[src/rtl/nr_float_pkg.sv]
// Shared definitions for the normalised float word used by int_to_nr_float
// and nr_div: mantissa/exponent widths, fixed-point location, converter
// state encoding and the sign/magnitude -> packed {m,e} helper.
package nr_float_pkg;

  localparam int MANTISSA_W         = 15;
  localparam int EXP_W              = 8;
  localparam int FIX_POINT_LOCATION = 14;
  localparam int FLOAT_W            = MANTISSA_W + EXP_W;

  typedef enum logic [1:0] {
    ST_IDLE = 2'd0,
    ST_NORM = 2'd1,
    ST_DONE = 2'd2
  } conv_state_e;

  // Turns a sign bit and a 14-bit normalised magnitude into the two's-complement
  // mantissa and concatenates the exponent below it.
  function automatic logic [FLOAT_W-1:0] pack_float(
    input logic                          sign,
    input logic [FIX_POINT_LOCATION-1:0] mag,
    input logic [EXP_W-1:0]              exp_val
  );
    logic [MANTISSA_W-1:0] mant;
    mant = ({MANTISSA_W{sign}} ^ {1'b0, mag}) + {{(MANTISSA_W-1){1'b0}}, sign};
    return {mant, exp_val};
  endfunction

endpackage

[src/rtl/int_to_nr_float.sv]
// Signed integer -> normalised float converter (value = m * 2^(e-14)).
// Normalises iteratively, one shift per cycle, between valid/ready handshakes.
// Ports:
//   clk       rising-edge clock
//   rstn      asynchronous active-low reset
//   in_data   signed IN_W-bit operand
//   in_valid  operand valid
//   in_ready  idle and accepting an operand
//   out       packed float, [22:8] mantissa, [7:0] signed exponent
//   out_valid out holds a result
//   out_ready consumer accepts the result
module int_to_nr_float
  import nr_float_pkg::*;
#(
  parameter int IN_W = 24
) (
  input  logic                          clk,
  input  logic                          rstn,
  input  logic [IN_W-1:0]               in_data,
  input  logic                          in_valid,
  output logic                          in_ready,
  output logic [MANTISSA_W+EXP_W-1:0]   out,
  output logic                          out_valid,
  input  logic                          out_ready
);

  localparam logic [EXP_W-1:0] EXP_ONE  = EXP_W'(1);
  localparam logic [EXP_W-1:0] EXP_INIT = EXP_W'(FIX_POINT_LOCATION);

  conv_state_e                   state_r, state_nxt_s;
  logic [IN_W-1:0]               mag_r, mag_nxt_s;
  logic [EXP_W-1:0]              exp_r, exp_nxt_s;
  logic                          sign_r, sign_nxt_s;
  logic [MANTISSA_W+EXP_W-1:0]   out_nxt_s;
  logic                          out_valid_nxt_s;
  logic                          in_ready_nxt_s;

  // Magnitude range tests that steer each normalisation step.
  logic mag_zero_s;
  logic mag_too_big_s;
  logic mag_too_small_s;

  // Range classification of the magnitude register.
  always_comb begin
    mag_zero_s      = (mag_r == '0);
    mag_too_big_s   = |mag_r[IN_W-1:FIX_POINT_LOCATION];
    // Only meaningful once the upper bits are known clear.
    mag_too_small_s = ~mag_r[FIX_POINT_LOCATION-1];
  end

  // Next-state and datapath update for the IDLE/NORM/DONE sequence.
  always_comb begin
    state_nxt_s     = state_r;
    mag_nxt_s       = mag_r;
    exp_nxt_s       = exp_r;
    sign_nxt_s      = sign_r;
    out_nxt_s       = out;
    out_valid_nxt_s = out_valid;
    in_ready_nxt_s  = in_ready;
    case (state_r)
      ST_IDLE: begin
        if (in_valid && in_ready) begin
          sign_nxt_s     = in_data[IN_W-1];
          // The most negative input wraps onto itself, which read unsigned
          // is exactly its magnitude 2^(IN_W-1).
          if (in_data[IN_W-1]) begin
            mag_nxt_s = ~in_data + {{(IN_W-1){1'b0}}, 1'b1};
          end else begin
            mag_nxt_s = in_data;
          end
          exp_nxt_s      = EXP_INIT;
          in_ready_nxt_s = 1'b0;
          state_nxt_s    = ST_NORM;
        end else begin
          state_nxt_s = ST_IDLE;
        end
      end
      ST_NORM: begin
        if (mag_zero_s) begin
          exp_nxt_s       = '0;
          out_nxt_s       = pack_float(1'b0, {FIX_POINT_LOCATION{1'b0}}, {EXP_W{1'b0}});
          out_valid_nxt_s = 1'b1;
          state_nxt_s     = ST_DONE;
        end else if (mag_too_big_s) begin
          // Dropped LSB truncates the magnitude: rounds toward zero.
          mag_nxt_s = mag_r >> 1;
          exp_nxt_s = exp_r + EXP_ONE;
        end else if (mag_too_small_s) begin
          mag_nxt_s = mag_r << 1;
          exp_nxt_s = exp_r - EXP_ONE;
        end else begin
          out_nxt_s       = pack_float(sign_r, mag_r[FIX_POINT_LOCATION-1:0], exp_r);
          out_valid_nxt_s = 1'b1;
          state_nxt_s     = ST_DONE;
        end
      end
      ST_DONE: begin
        if (out_valid && out_ready) begin
          out_valid_nxt_s = 1'b0;
          in_ready_nxt_s  = 1'b1;
          state_nxt_s     = ST_IDLE;
        end else begin
          state_nxt_s = ST_DONE;
        end
      end
      default: begin
        state_nxt_s     = ST_IDLE;
        out_valid_nxt_s = 1'b0;
        in_ready_nxt_s  = 1'b1;
      end
    endcase
  end

  // State, datapath and registered handshake outputs.
  always_ff @(posedge clk or negedge rstn) begin
    if (!rstn) begin
      state_r   <= ST_IDLE;
      mag_r     <= '0;
      exp_r     <= '0;
      sign_r    <= 1'b0;
      out       <= '0;
      out_valid <= 1'b0;
      in_ready  <= 1'b1;
    end else begin
      state_r   <= state_nxt_s;
      mag_r     <= mag_nxt_s;
      exp_r     <= exp_nxt_s;
      sign_r    <= sign_nxt_s;
      out       <= out_nxt_s;
      out_valid <= out_valid_nxt_s;
      in_ready  <= in_ready_nxt_s;
    end
  end

endmodule

[config.mk]
export PLATFORM = ihp-sg13g2
export DESIGN_NAME = int_to_nr_float
export DESIGN_NICKNAME = d
export VERILOG_FILES = /design/src/rtl/nr_float_pkg.sv /design/src/rtl/int_to_nr_float.sv
export SDC_FILE = /design/constraint.sdc
export NUM_CORES = 1
export LEC_CHECK = 0
export ABC_AREA = 1
export BUFFER_PORTS_ARGS = -buffer_cell sg13g2_buf_2
export CAP_MARGIN = 10
export CORE_ASPECT_RATIO = 1.2
export CORE_UTILIZATION = 30
export CTS_CLUSTER_DIAMETER = 50
export DETAILED_ROUTE_END_ITERATION = 7
export PLACE_DENSITY_LB_ADDON = 0.2
export SYNTH_ARGS = -nofsm -noshare
export SYNTH_HDL_FRONTEND = slang
export SYNTH_SLANG_ARGS = --single-unit
[constraint.sdc]
create_clock -name clk -period 2.4 [get_ports clk]
set_input_delay 0.36 -clock clk [delete_from_list [all_inputs] [get_ports clk]]
set_output_delay 0.36 -clock clk [all_outputs]
set_load 0.005 [all_outputs]
# After elaboration in Yosys (flattened, before gate mapping)
# Cells that the tools add are included.
dict set report word_totals {
  regBits 60
  output_inout_bits 25
}
dict set report classes {
  n_addsub 4
  eq_ne 10
  muxes 28
  n_bitwise 4
  reduce_logical 15
}
# op count
set op_table {}
lappend op_table {{two-way mux 24 bit} 5}
lappend op_table {{two-way mux 23 bit} 3}
lappend op_table {{one-hot mux 24 bit (2 select lines)} 1}
lappend op_table {{two-way mux 8 bit} 4}
lappend op_table {{adder 24 x 1 -> 24 bit (second input constant)} 1}
lappend op_table {{zero test 24 bit} 1}
lappend op_table {{inverter 24 bit} 1}
lappend op_table {{one-hot mux 8 bit (2 select lines)} 1}
lappend op_table {{adder 15 x 1 -> 15 bit} 1}
lappend op_table {{bitwise XOR 15 x 14 -> 15 bit} 1}
lappend op_table {{AND reduction 3 bit} 4}
lappend op_table {{OR reduction 10 bit} 1}
lappend op_table {{inequality test 3 bit (second input constant)} 3}
lappend op_table {{adder 8 x 1 -> 8 bit (second input constant)} 1}
lappend op_table {{two-way mux 2 bit} 4}
lappend op_table {{inequality test 2 bit (second input constant)} 4}
lappend op_table {{AND reduction 4 bit} 2}
lappend op_table {{subtractor 8 x 1 -> 8 bit (second input constant)} 1}
lappend op_table {{two-way mux 1 bit} 7}
lappend op_table {{one-hot mux 1 bit (3 select lines)} 2}
lappend op_table {{one-hot mux 2 bit (3 select lines)} 1}
lappend op_table {{inequality test 4 bit (second input constant)} 1}
lappend op_table {{AND reduction 2 bit} 2}
lappend op_table {{nonzero test 2 bit} 2}
lappend op_table {{other kinds (5)} 7}

# Longest topological paths before layout
# Gate-level depths: netlist of run 1.
dict set report logic_depth {
  depth_word 5
  mapped_depth 16
}

# Worst setup path after synthesis of run 1
# Ideal clock, no wire load.
dict set report synth_timing {
  kind {input to register}
  start {input in_data[3]}
  end {register mag_r[22]}
  setup_ns 0.118
  arrival_time_ns 1.436
  slack_ns 0.846
  cell_stages 12
  path_cell_list {inv_4 nand4_1 nor3_2 nand3_1 nor2_2 nand2b_2 nor3_2 nand4_1 nand2_1 a21oi_2 nand2_2 nand2_2}
}
dict set report synth_via {
  elab_chain_len 5
}
# element line
set synth_lines {}
lappend synth_lines {{start: declaration} int_to_nr_float.sv:19} ;# input logic [IN_W-1:0] in_data,
lappend synth_lines {{inverter 24 bit} int_to_nr_float.sv:67} ;# mag_nxt_s = ~in_data + {{(IN_W-1){1'b0}}, 1'b1};
lappend synth_lines {{adder 24 x 1 -> 24 bit} int_to_nr_float.sv:67}
lappend synth_lines {{two-way mux 24 bit} int_to_nr_float.sv:66} ;# if (in_data[IN_W-1]) begin
lappend synth_lines {{two-way mux 24 bit} int_to_nr_float.sv:62} ;# if (in_valid && in_ready) begin
lappend synth_lines {{one-hot mux 24 bit (2 select lines)} int_to_nr_float.sv:60} ;# case (state_r)
lappend synth_lines {{end signal: assignment} int_to_nr_float.sv:126} ;# mag_r <= mag_nxt_s;
lappend synth_lines {{end: declaration} int_to_nr_float.sv:31} ;# logic [IN_W-1:0] mag_r, mag_nxt_s;
# No other way between the ends. The select of a mux whose other input is x is not followed.
# A chain may end at the register's enable or synchronous reset.

# Worst setup path in the final report of run 1
dict set report layout_timing {
  start {register mag_r[4]}
  end {register mag_r[3]}
}
dict set report layout_via {
  elab_chain_len 3
  word_cells_on_any_way 6
  classes_between {eq/ne: 1; mux: 3; reduce/logical: 2}
}
# element line
set layout_lines {}
lappend layout_lines {{zero test 24 bit or two-way mux 24 bit (tied branches)} {int_to_nr_float.sv:45, int_to_nr_float.sv:84}}
lappend layout_lines {{inequality test 2 bit (no source line) or two-way mux 24 bit (tied branches)} n/a}
lappend layout_lines {{AND reduction 4 bit (no source line) or one-hot mux 24 bit (2 select lines) (tied branches)} n/a}
# Parallel ways exist; a longest one is shown, timed or not. The select of a mux whose other input is x is not followed.

==> summary.txt, run 1 <==
Status -> complete, but fails checks
Failing checks -> max-fanout violations
Flop2flop setup slack -> 0.60 ns
Final setup fails -> 0
Post-DRT Antenna Nets -> 0
Post-cts gate resize count -> 0
Worst slew margin -> 86.12%
Metal4 WL -> 152 µm
Post-DR wirelength/cell -> 23.34 µm
Critical path capture point -> mag_r[3]
Hold Slack -> 0.2814 ns
GRT Residual Overflow -> 0
Cts hold-fix bufs -> 0
Maximum clock insertion buffer count -> 2
#FFs+latches synth -> 60
Sequential area share after synthesis -> 42.84%
Worst setup path category -> flip-flop to flip-flop
# IOs -> 53
Top post-synthesis cells by area -> dfrbpq_1, o21ai_1, nand2_1
Initial Utilization -> 30.65%
Slew @ Worst Pin -> 0.3480 ns
Pwr dens -> 642.7 mW/mm²
Gr usage total -> 5.674%
Crit path from -> mag_r[4]
DR pass1 iterations -> 5
Max-fanout violation count -> 1
Antenna diodes -> 0
TAP cells -> 0
Remaining DRCs -> 0
Final worst slack -> 0.6001 ns
Share of cells above drive strength 1 -> 17.06%
Cell Area, Placed -> 0.007426 mm²
Post CTS Setup Buffer Count -> 0
Buf/Inv on CP -> 5
Worst slack at placement -> 0.5359 ns
Critical R2R Launch -> mag_r[4]
GPL Wtd Cong -> 0.5010
# clock sinks -> 60
Critical path's most frequent cell -> buf_1
WL final -> 13820 µm
DRT Metal2 WL -> 7123 µm
Mapped Nets -> 531
Area of the die -> 0.03473 mm²
CP max-delay cell -> dfrbpq_1
TritonCTS Buffers -> 17
Fin Setup TNS -> 0 ns
I/O Buffers -> 52
Final period utilization -> 74.99%
Initial antenna violation count -> 0
Fin area -> 0.008197 mm²
Chip width -> 173.1 µm
CP delay by family, top -> simple AND/OR/NAND/NOR gates
Levels on crit path -> 13
Final Hold Fails -> 0
Hold_sp -> out[7]
Critical Path RT -> 2.57 ns
CP startpoint kind -> flip-flop
DR iter-0 viols -> 129
Nets -> 618
Post-layout util -> 36.61%
R2R depth -> 13
Mapped Area -> 0.006862 mm²
Max Clock Skew -> 0.006581 ns
Tot Pwr -> 5.269 mW
Placed Cells -> 571
Synth warn -> 1
CP max FO -> 8
Htree depth -> 4
Final Max Slew Viols -> 0
TritonCTS clock tree -> done
Max Cap Viol -> 0
Critical Path, Cell by Cell -> inv_1 -> nand2_1 -> nor3_1 -> nand4_1 -> nor4_2 -> nor2_2 -> inv_2 -> nand2_1 -> buf_1 -> buf_1 -> buf_1 -> o21ai_1 -> o21ai_1
HP Class -> flip-flop to flip-flop
Commonest non-fill, non-tap cell in the layout -> nand2_1
Die Ht -> 200.7 µm
Worst EP arrival -> 1.97 ns
Reg clk slew, reported paths -> 0.03 ns
Site Rows -> 43
Peak supply drop -> 21.22 mV
Area growth syn-to-layout -> 19.46%
Fill count -> 1475
Unrepaired setup endpoints after global routing -> false
Area leader, netlist -> dfrbpq_1
Routed wl Metal3 -> 6543 µm
Hpwl dp -> 11160 µm
Synthesized instance count -> 503
First-pass GRT wire length -> 22250 µm
F_max -> 0.5556 GHz
Layout Cells excl Fill -> 592
Clock latency on the worst-skew pair -> 0.29 ns
CP peak stage delay -> 0.21 ns
Largest net degree at the start of global routing -> 17
Vias per cell -> 5.769
Vias in the first global route -> 3598
Commonest non-fill, non-tap cells in the layout -> nand2_1, o21ai_1, dfrbpq_1
Pleak -> 929.2 nW
Post-layout min period -> 1.800 ns
CP Capture Type -> flip-flop
Netlist cell types -> 31
Root buf cell -> buf_8
Routed via count -> 3415
Proportion of netlist area held by the largest area contributor -> 42.84%
Avg Cell Area, Syn -> 13.64 µm²
Capturing point of the worst reg2reg path -> mag_r[3]
Placeable Area -> 0.02239 mm²
==> tightest hold or removal path: stages, from the launching register on <==
cell and delay [ns]:
dfrbpq_1 0.17, nand2_1 0.04, o21ai_1 0.04
==> power by group <==
| part | switching, mW | internal, mW | total, mW |
|---|---|---|---|
| Combinational | 1.05 | 0.668 | 1.72 |
| Sequential | 0.185 | 1.99 | 2.18 |
| Clock | 0.371 | 1.00 | 1.37 |
==> cell type report <==
type | instances | area [µm²] | share of cell area (%)
Clock buffer | 17 | 749.3 | 9.141
Sequential cell | 60 | 2939 | 35.86
Multi-Input combinational cell | 360 | 3331 | 40.64
Inverter | 59 | 361.1 | 4.405
Clock inverter | 4 | 21.77 | 0.2656
Timing Repair Buffer | 92 | 794.7 | 9.695
==> routing by layer <==
layer	up-vias	part of all wire, %	GRT usage (%)
Metal1	1875	-	-
Metal2	1501	52	13.85
Metal3	39	47	9.400
Metal4	0	1.1	0
Metal5	-	0	0
==> cell families (layout without fill, tap and decap cells) <==
family,Yosys count,count (layout),synth area share [%]
AND/OR/NAND/NOR,196,196,23.85
AO/OA/AOI/OAI,133,133,18.08
buffers and inverters,83,172,8.620
flip-flops,60,60,42.84
XOR/XNOR,30,30,6.346
multiplexers,1,1,0.2644
==> registers in the layout, summed over array words and instances (netlist names) <==
signal	flops
sign_r	1
exp_r	8
out_valid	1
mag_r	24
state_r	2
in_ready	1
out	23
==> worst min path at each step <==
stage | slack (ns) | cells past startpoint | end
floorplan | 0.27 | 2 | exp_r[7]
global placement | 0.28 | 2 | out[11]
detailed placement | 0.28 | 2 | out[16]
CTS | 0.28 | 1 | out[7]
global route | 0.28 | 1 | out[7]
finish | 0.28 | 2 | out[7]
==> cell usage after synthesis <==
cell and number:
nor4_2 1, nor2b_2 1, xor2_1 10, buf_4 6
a21oi_1 38, nor2_1 37, nor3_1 7, a21o_1 4
a22oi_1 8, o21ai_1 82, buf_2 7, nand2b_1 4
a21oi_2 1, nand3_1 28, nor2_2 5, nand3b_1 3
mux2_1 1, nand2b_2 1, inv_1 49, nand2_2 6
nor3_2 3, inv_4 3, dfrbpq_1 60, inv_8 1
xnor2_1 20, buf_1 11, nor2b_1 5, inv_2 6
or3_1 1, nand2_1 89, nand4_1 5
(Power assumes the default switching activity.)
==> run 2, diff against run 1 <==
ABC_AREA = 0   (was 1)
clock period = 1.7 ns   (was 2.4 ns; I/O delays follow)
==> summary.txt, run 2 <==
Chip width -> 180.1 µm (+4.1%)
DRT Metal2 WL -> 9061 µm (+27%)
Post-layout min period -> 1.500 ns (-0.2996 ns)
NetSw -> 1.699 mW (+5.6%)
Hold Crit Depth -> 3 (+1)
CP Capture Type -> flip-flop
Mapped Area -> 0.007579 mm² (+10%)
Post-DRT Antenna Nets -> 0 (unchanged)
# clock sinks -> 60 (unchanged)
Critical Path, Cell by Cell -> nor4_1 -> nand3_1 -> buf_1 -> buf_1 -> nand2_1 -> nand2_1 -> mux2_1
TritonCTS clock tree -> done
Final setup fails -> 0 (unchanged)
GRT Residual Overflow -> 0 (unchanged)
Largest regs -> mag_r: 24 flops, out: 23 flops, exp_r: 8 flops
WHS Endpoint -> in_ready
Critical Path RT -> 1.87 ns (-0.70 ns)
Pwr dens -> 712.6 mW/mm² (+11%)
Most common cell in the netlist -> dfrbpq_1
Slew @ Worst Pin -> 0.3367 ns (-0.01134 ns)
Reg clk slew, reported paths -> 0.03 ns (about the same)
Synth warn -> 1 (unchanged)
Multi-input gate area -> 0.004003 mm² (+20%)
Unrepaired setup endpoints after global routing -> false
Hold Slack -> 0.2055 ns (-0.07594 ns)
Area leader, netlist -> dfrbpq_1
Cell Area, Placed -> 0.008112 mm² (+9.2%)
TritonCTS Buffers -> 17 (unchanged)
Post-cts gate resize count -> 0 (unchanged)
Fin Setup TNS -> 0 ns (unchanged)
Share of cells above drive strength 1 -> 14.58% (-2.5 points)
Worst setup path category -> flip-flop to flip-flop
Site Rows -> 45 (+4.7%)
Flop2flop setup slack -> 0.20 ns (-0.40 ns)
Largest net degree at the start of global routing -> 17 (unchanged)
Commonest non-fill, non-tap cell in the layout -> dfrbpq_1
Fin area -> 0.008883 mm² (+8.4%)
Final period utilization -> 88.25% (+13 points)
Sequential area share after synthesis -> 38.79% (-4.1 points)
Pleak -> 1026 nW (+10%)
Nets -> 602 (-2.6%)
Peak supply drop -> 13.09 mV (-38%)
CP max FO -> 8 (unchanged)
Post-layout util -> 36.15% (-0.46 points)
Initial Utilization -> 30.84% (+0.19 points)
Area of the die -> 0.03766 mm² (+8.4%)
Die Ht -> 209.1 µm (+4.2%)
Switching power share of the total -> 26.84% (-3.7 points)
Internal Power -> 4.630 mW (+27%)
Root buf cell -> buf_8
Sequential share of power -> 44.1% (+2.8 points)
Synth top cells by count -> dfrbpq_1, mux2_1, buf_1, o21ai_1, nand2_1
Comb power frac -> 25.3% (-7.3 points)
Hold_sp -> in_valid
I/O Buffers -> 52 (unchanged)
Routed via count -> 3841 (+12%)
HP Class -> input port to flip-flop
Prevailing post-synth register cell -> dfrbpq_1
Commonest non-fill, non-tap cells in the layout -> dfrbpq_1, buf_2, buf_1
Worst slew margin -> 86.57% (+0.45 points)
Initial antenna violation count -> 0 (unchanged)
Antenna diodes -> 0 (unchanged)
CP peak stage delay -> 0.25 ns (+0.04 ns)
GPL Wtd Cong -> 0.5046 (+0.72%)
Critical R2R Launch -> mag_r[22]
F_max -> 0.6666 GHz (+20%)
Cts hold-fix bufs -> 0 (unchanged)
Status -> complete, but fails checks
Biggest register -> mag_r
# IOs -> 53 (unchanged)
DR pass1 iterations -> 4 (-1)
Layout Cells excl Fill -> 576 (-2.7%)
Crit path from -> mag_r[22]
Final worst slack -> 0.1998 ns (-0.4004 ns)
Netlist cell types -> 32 (+3.2%)
Placeable Area -> 0.02458 mm² (+9.8%)
Routed wl Metal3 -> 7217 µm (+10%)
Gr usage total -> 6.147% (+0.47 points)
Metal4 WL -> 488 µm (+220%)
R2R depth -> 7 (-6)
Max Cap Viol -> 0 (unchanged)
Tot Pwr -> 6.330 mW (+20%)
Area growth syn-to-layout -> 17.21%
Remaining DRCs -> 0 (unchanged)
Hpwl dp -> 13320 µm (+19%)
WL final -> 16770 µm (+21%)
Register area -> 0.002939 mm² (unchanged)
Clock latency on the worst-skew pair -> 0.30 ns (about the same)
Failing checks -> max-fanout violations
DR iter-0 viols -> 231 (+79%)
Capturing point of the worst reg2reg path -> exp_r[0]
First-pass GRT wire length -> 26610 µm (+20%)
Maximum clock insertion buffer count -> 2 (unchanged)
CP startpoint kind -> flip-flop
Max reg flops -> 24 (unchanged)
Post CTS Setup Buffer Count -> 0 (unchanged)
Top post-synthesis cells by area -> dfrbpq_1, mux2_1, o21ai_1
Max Clock Skew -> 0.01896 ns (+0.01238 ns)
Synthesized instance count -> 487 (-3.2%)
Worst slack at placement -> 0.1859 ns (-0.3500 ns)
Htree depth -> 4 (unchanged)
#FFs+latches synth -> 60 (unchanged)
Final Max Slew Viols -> 0 (unchanged)
CP max-delay cell -> nor4_1
Placed Cells -> 555 (-2.8%)
Post-DR wirelength/cell -> 29.11 µm (+25%)
Vias in the first global route -> 3901 (+8.4%)
Worst EP arrival -> 1.67 ns (-0.30 ns)
Mapped Nets -> 515 (-3.0%)
Final Hold Fails -> 0 (unchanged)
Avg Cell Area, Syn -> 15.56 µm² (+14%)
Max-fanout violation count -> 1 (unchanged)
Clk pwr share -> 30.6% (+4.6 points)
TAP cells -> 0 (unchanged)
Proportion of netlist area held by the largest area contributor -> 38.79% (-4.1 points)
Vias per cell -> 6.668 (+16%)
Fill count -> 1610 (+9.2%)
==> run 2: logic make-up (layout without fill, tap and decap cells) <==
group / count (synthesis) / count (layout) / share of synthesized area [%]
simple gates: 178 / 178 / 22.91
compound gates: 103 / 103 / 14.67
buf+inv: 78 / 167 / 8.404
flops: 60 / 60 / 38.79
mux: 46 / 46 / 11.01
xor+xnor: 22 / 22 / 4.214
==> run 2: worst max-delay path by stage <==
stage / slack (ns) / to / cells past startpoint
3_5_place_dp: 0.19 / mag_r[23] / 6
5_1_grt: 0.07 / mag_r[21] / 7
4_1_cts: 0.19 / out[0] / 7
6_report: 0.20 / exp_r[0] / 7
3_3_place_gp: 0.20 / mag_r[17] / 7
2_1_floorplan: 0.16 / mag_r[11] / 8
==> run 2: layout make-up <==
cell class | count | area share [%]
Inverter | 31 | 1.900
Multi-Input combinational cell | 349 | 45.06
Clock buffer | 17 | 8.435
Sequential cell | 60 | 33.09
Timing Repair Buffer | 115 | 11.27
Clock inverter | 4 | 0.2451
==> run 2: critical path, delay by kind of cell (launching register included) <==
| kind | cells | cell delay [ns] |
|---|---|---|
| buffers and inverters | 2 | 0.31 |
| flip-flops | 1 | 0.20 |
| multiplexers | 1 | 0.13 |
| AND/OR/NAND/NOR | 4 | 0.75 |
==> run 2: per-layer routing <==
metal	part of all wire (%)	vias up	global-route usage, %
Metal1	-	1970	-
Metal2	54	1772	16.25
Metal3	43	99	9.116
Metal4	2.9	0	0.04728
Metal5	0	-	0
==> run 2: power groups by stage <==
stage	clock (mW)	sequential, mW	combinational [mW]
floorplan	0	2.58	1.47
global placement	0	2.80	1.59
detailed placement	0	2.81	1.60
CTS	1.96	2.79	1.61
global route	2.03	2.84	1.79
finish	1.94	2.79	1.60
==> run 3, diff against run 2 <==
CORE_ASPECT_RATIO = 2   (was 1.2)
REMOVE_ABC_BUFFERS = 1   (was default)
==> summary.txt, run 3 (synthesis results as in run 2) <==
I/O Buffers -> 52 (unchanged)
TritonCTS clock tree -> done
Routed via count -> 3874 (+0.86%)
Pwr dens -> 711.2 mW/mm² (-0.21%)
Post-layout min period -> 1.547 ns (+0.04724 ns)
F_max -> 0.6462 GHz (-3.1%)
Reg clk slew, reported paths -> 0.02 ns (about the same)
Share of cells above drive strength 1 -> 15.31% (+0.72 points)
Worst setup path category -> flip-flop to flip-flop
Final setup fails -> 0 (unchanged)
NetSw -> 1.716 mW (+0.97%)
GRT Residual Overflow -> 0 (unchanged)
Max Cap Viol -> 0 (unchanged)
Clk pwr share -> 30.8% (+0.2 points)
DR iter-0 viols -> 183 (-21%)
Clock latency on the worst-skew pair -> 0.28 ns (-0.02 ns)
Biggest register -> mag_r
Placeable Area -> 0.02494 mm² (+1.5%)
Final Hold Fails -> 0 (unchanged)
Site Rows -> 59 (+31%)
Fill count -> 1684 (+4.6%)
Root buf cell -> buf_8
TAP cells -> 0 (unchanged)
Worst EP arrival -> 1.71 ns (+0.04 ns)
DR pass1 iterations -> 4 (unchanged)
Post-DRT Antenna Nets -> 0 (unchanged)
Register area -> 0.002939 mm² (unchanged)
Final period utilization -> 91.03% (+2.8 points)
Antenna diodes -> 0 (unchanged)
Max reg flops -> 24 (unchanged)
Chip width -> 147.4 µm (-18%)
Hpwl dp -> 13710 µm (+2.9%)
Post-DR wirelength/cell -> 28.93 µm (-0.62%)
Die Ht -> 259.8 µm (+24%)
Largest net degree at the start of global routing -> 9 (-8)
Status -> completed
Initial antenna violation count -> 0 (unchanged)
Vias per cell -> 6.588 (-1.2%)
Commonest non-fill, non-tap cells in the layout -> dfrbpq_1, buf_1, buf_2
Final Max Slew Viols -> 0 (unchanged)
Fin Setup TNS -> 0 ns (unchanged)
Peak supply drop -> 6.232 mV (-52%)
Largest regs -> mag_r: 24 flops, out: 23 flops, exp_r: 8 flops
Maximum clock insertion buffer count -> 3 (+1)
CP max FO -> 6 (-2)
Comb power frac -> 25.3% (about the same)
Multi-input gate area -> 0.004003 mm² (unchanged)
# IOs -> 53 (unchanged)
Area of the die -> 0.03829 mm² (+1.7%)
Remaining DRCs -> 0 (unchanged)
Worst slew margin -> 86.20% (-0.37 points)
Max-fanout violation count -> 0 (-1)
Hold Slack -> 0.1814 ns (-0.02411 ns)
Unrepaired setup endpoints after global routing -> false
HP Class -> input port to asynchronous set/reset pin
Area growth syn-to-layout -> 17.67%
CP Capture Type -> flip-flop
Commonest non-fill, non-tap cell in the layout -> dfrbpq_1
WL final -> 17010 µm (+1.4%)
Vias in the first global route -> 3779 (-3.1%)
Pleak -> 1036 nW (+0.99%)
Critical Path RT -> 1.86 ns (about the same)
Max Clock Skew -> 0.005168 ns (-0.01379 ns)
CP startpoint kind -> flip-flop
Htree depth -> 4 (unchanged)
GPL Wtd Cong -> 0.4898 (-2.9%)
Slew @ Worst Pin -> 0.3461 ns (+0.009398 ns)
TritonCTS Buffers -> 25 (+8)
Initial Utilization -> 30.38% (-0.45 points)
Internal Power -> 4.625 mW (-0.11%)
Nets -> 614 (+2.0%)
First-pass GRT wire length -> 26190 µm (-1.6%)
Cts hold-fix bufs -> 0 (unchanged)
Gr usage total -> 6.128% (-0.018 points)
Switching power share of the total -> 27.05% (+0.21 points)
# clock sinks -> 60 (unchanged)
Sequential share of power -> 43.8% (-0.3 points)
## run 3: changes by cell type in the layout (fill, tap and decap cells not counted), sizes merged
cell  previous run  this run
buf            132       144
## run 3: per-layer routing
layer   track usage, %  wire length, µm  vias up  share of wire (%)
Metal4          0.1991              786        0                4.6
Metal2           17.73            10010     1758                 59
Metal1               -                -     1995                  -
Metal5               0                0        -                  0
Metal3           7.696             6217      121                 37
## run 3: repair_timing
action / in CTS / in global routing
gates resized for setup: 0 / 0
setup endpoints to repair: 0 / 11
setup buffers: 0 / 1
## run 3: worst max-delay path, stage by stage, from the launching register on
cell and delay, ns:
dfrbpq_1 0.23, nor4_2 0.23, nand3_1 0.14, buf_1 0.15, nor4_2 0.15, or2_1 0.19
buf_2 0.16, mux2_1 0.18
## run 3: final timing paths
path	startpoint	end	slack [ns]	depth (start not counted)
min in group clk	in_valid	in_ready	0.21	3
worst max register to register	mag_r[6]	mag_r[19]	0.15	7
worst min-delay path	rstn	exp_r[4]	0.18	1
worst min register to register	out[22]	out[22]	0.29	2
worst max-delay path	mag_r[6]	mag_r[19]	0.15	7
max in group asynchronous	rstn	mag_r[21]	1.01	3
## run 3: final cells by class
| class | count | share of cell area, % |
|---|---|---|
| repair buffers | 119 | 11.45 |
| multi-input cells | 349 | 44.88 |
| flip-flops and latches | 60 | 32.96 |
| inverters | 31 | 1.892 |
| clock buffers | 25 | 8.566 |
| clock inverters | 4 | 0.2442 |
## run 3: stage by stage
step,setup slack (ns),utilization [%],std cells,total power [mW],area (µm²)
2_1_floorplan,-0.6037,-,440,3.822,7111
3_3_place_gp,0.1728,32.57,558,4.367,8125
3_5_place_dp,0.1360,32.57,558,4.394,8125
4_1_cts,0.1386,35.72,587,6.369,8911
5_1_grt,0.008601,35.75,588,6.677,8918
6_report,0.1525,35.75,588,6.342,8918
## run 3: power groups by stage
stage | Combinational (mW) | Sequential (mW) | Clock (mW)
after CTS | 1.60 | 2.78 | 1.98
after global placement | 1.57 | 2.79 | 0
final | 1.61 | 2.78 | 1.96
after global routing | 1.78 | 2.84 | 2.06
after detailed placement | 1.60 | 2.79 | 0
after floorplan | 1.09 | 2.73 | 0
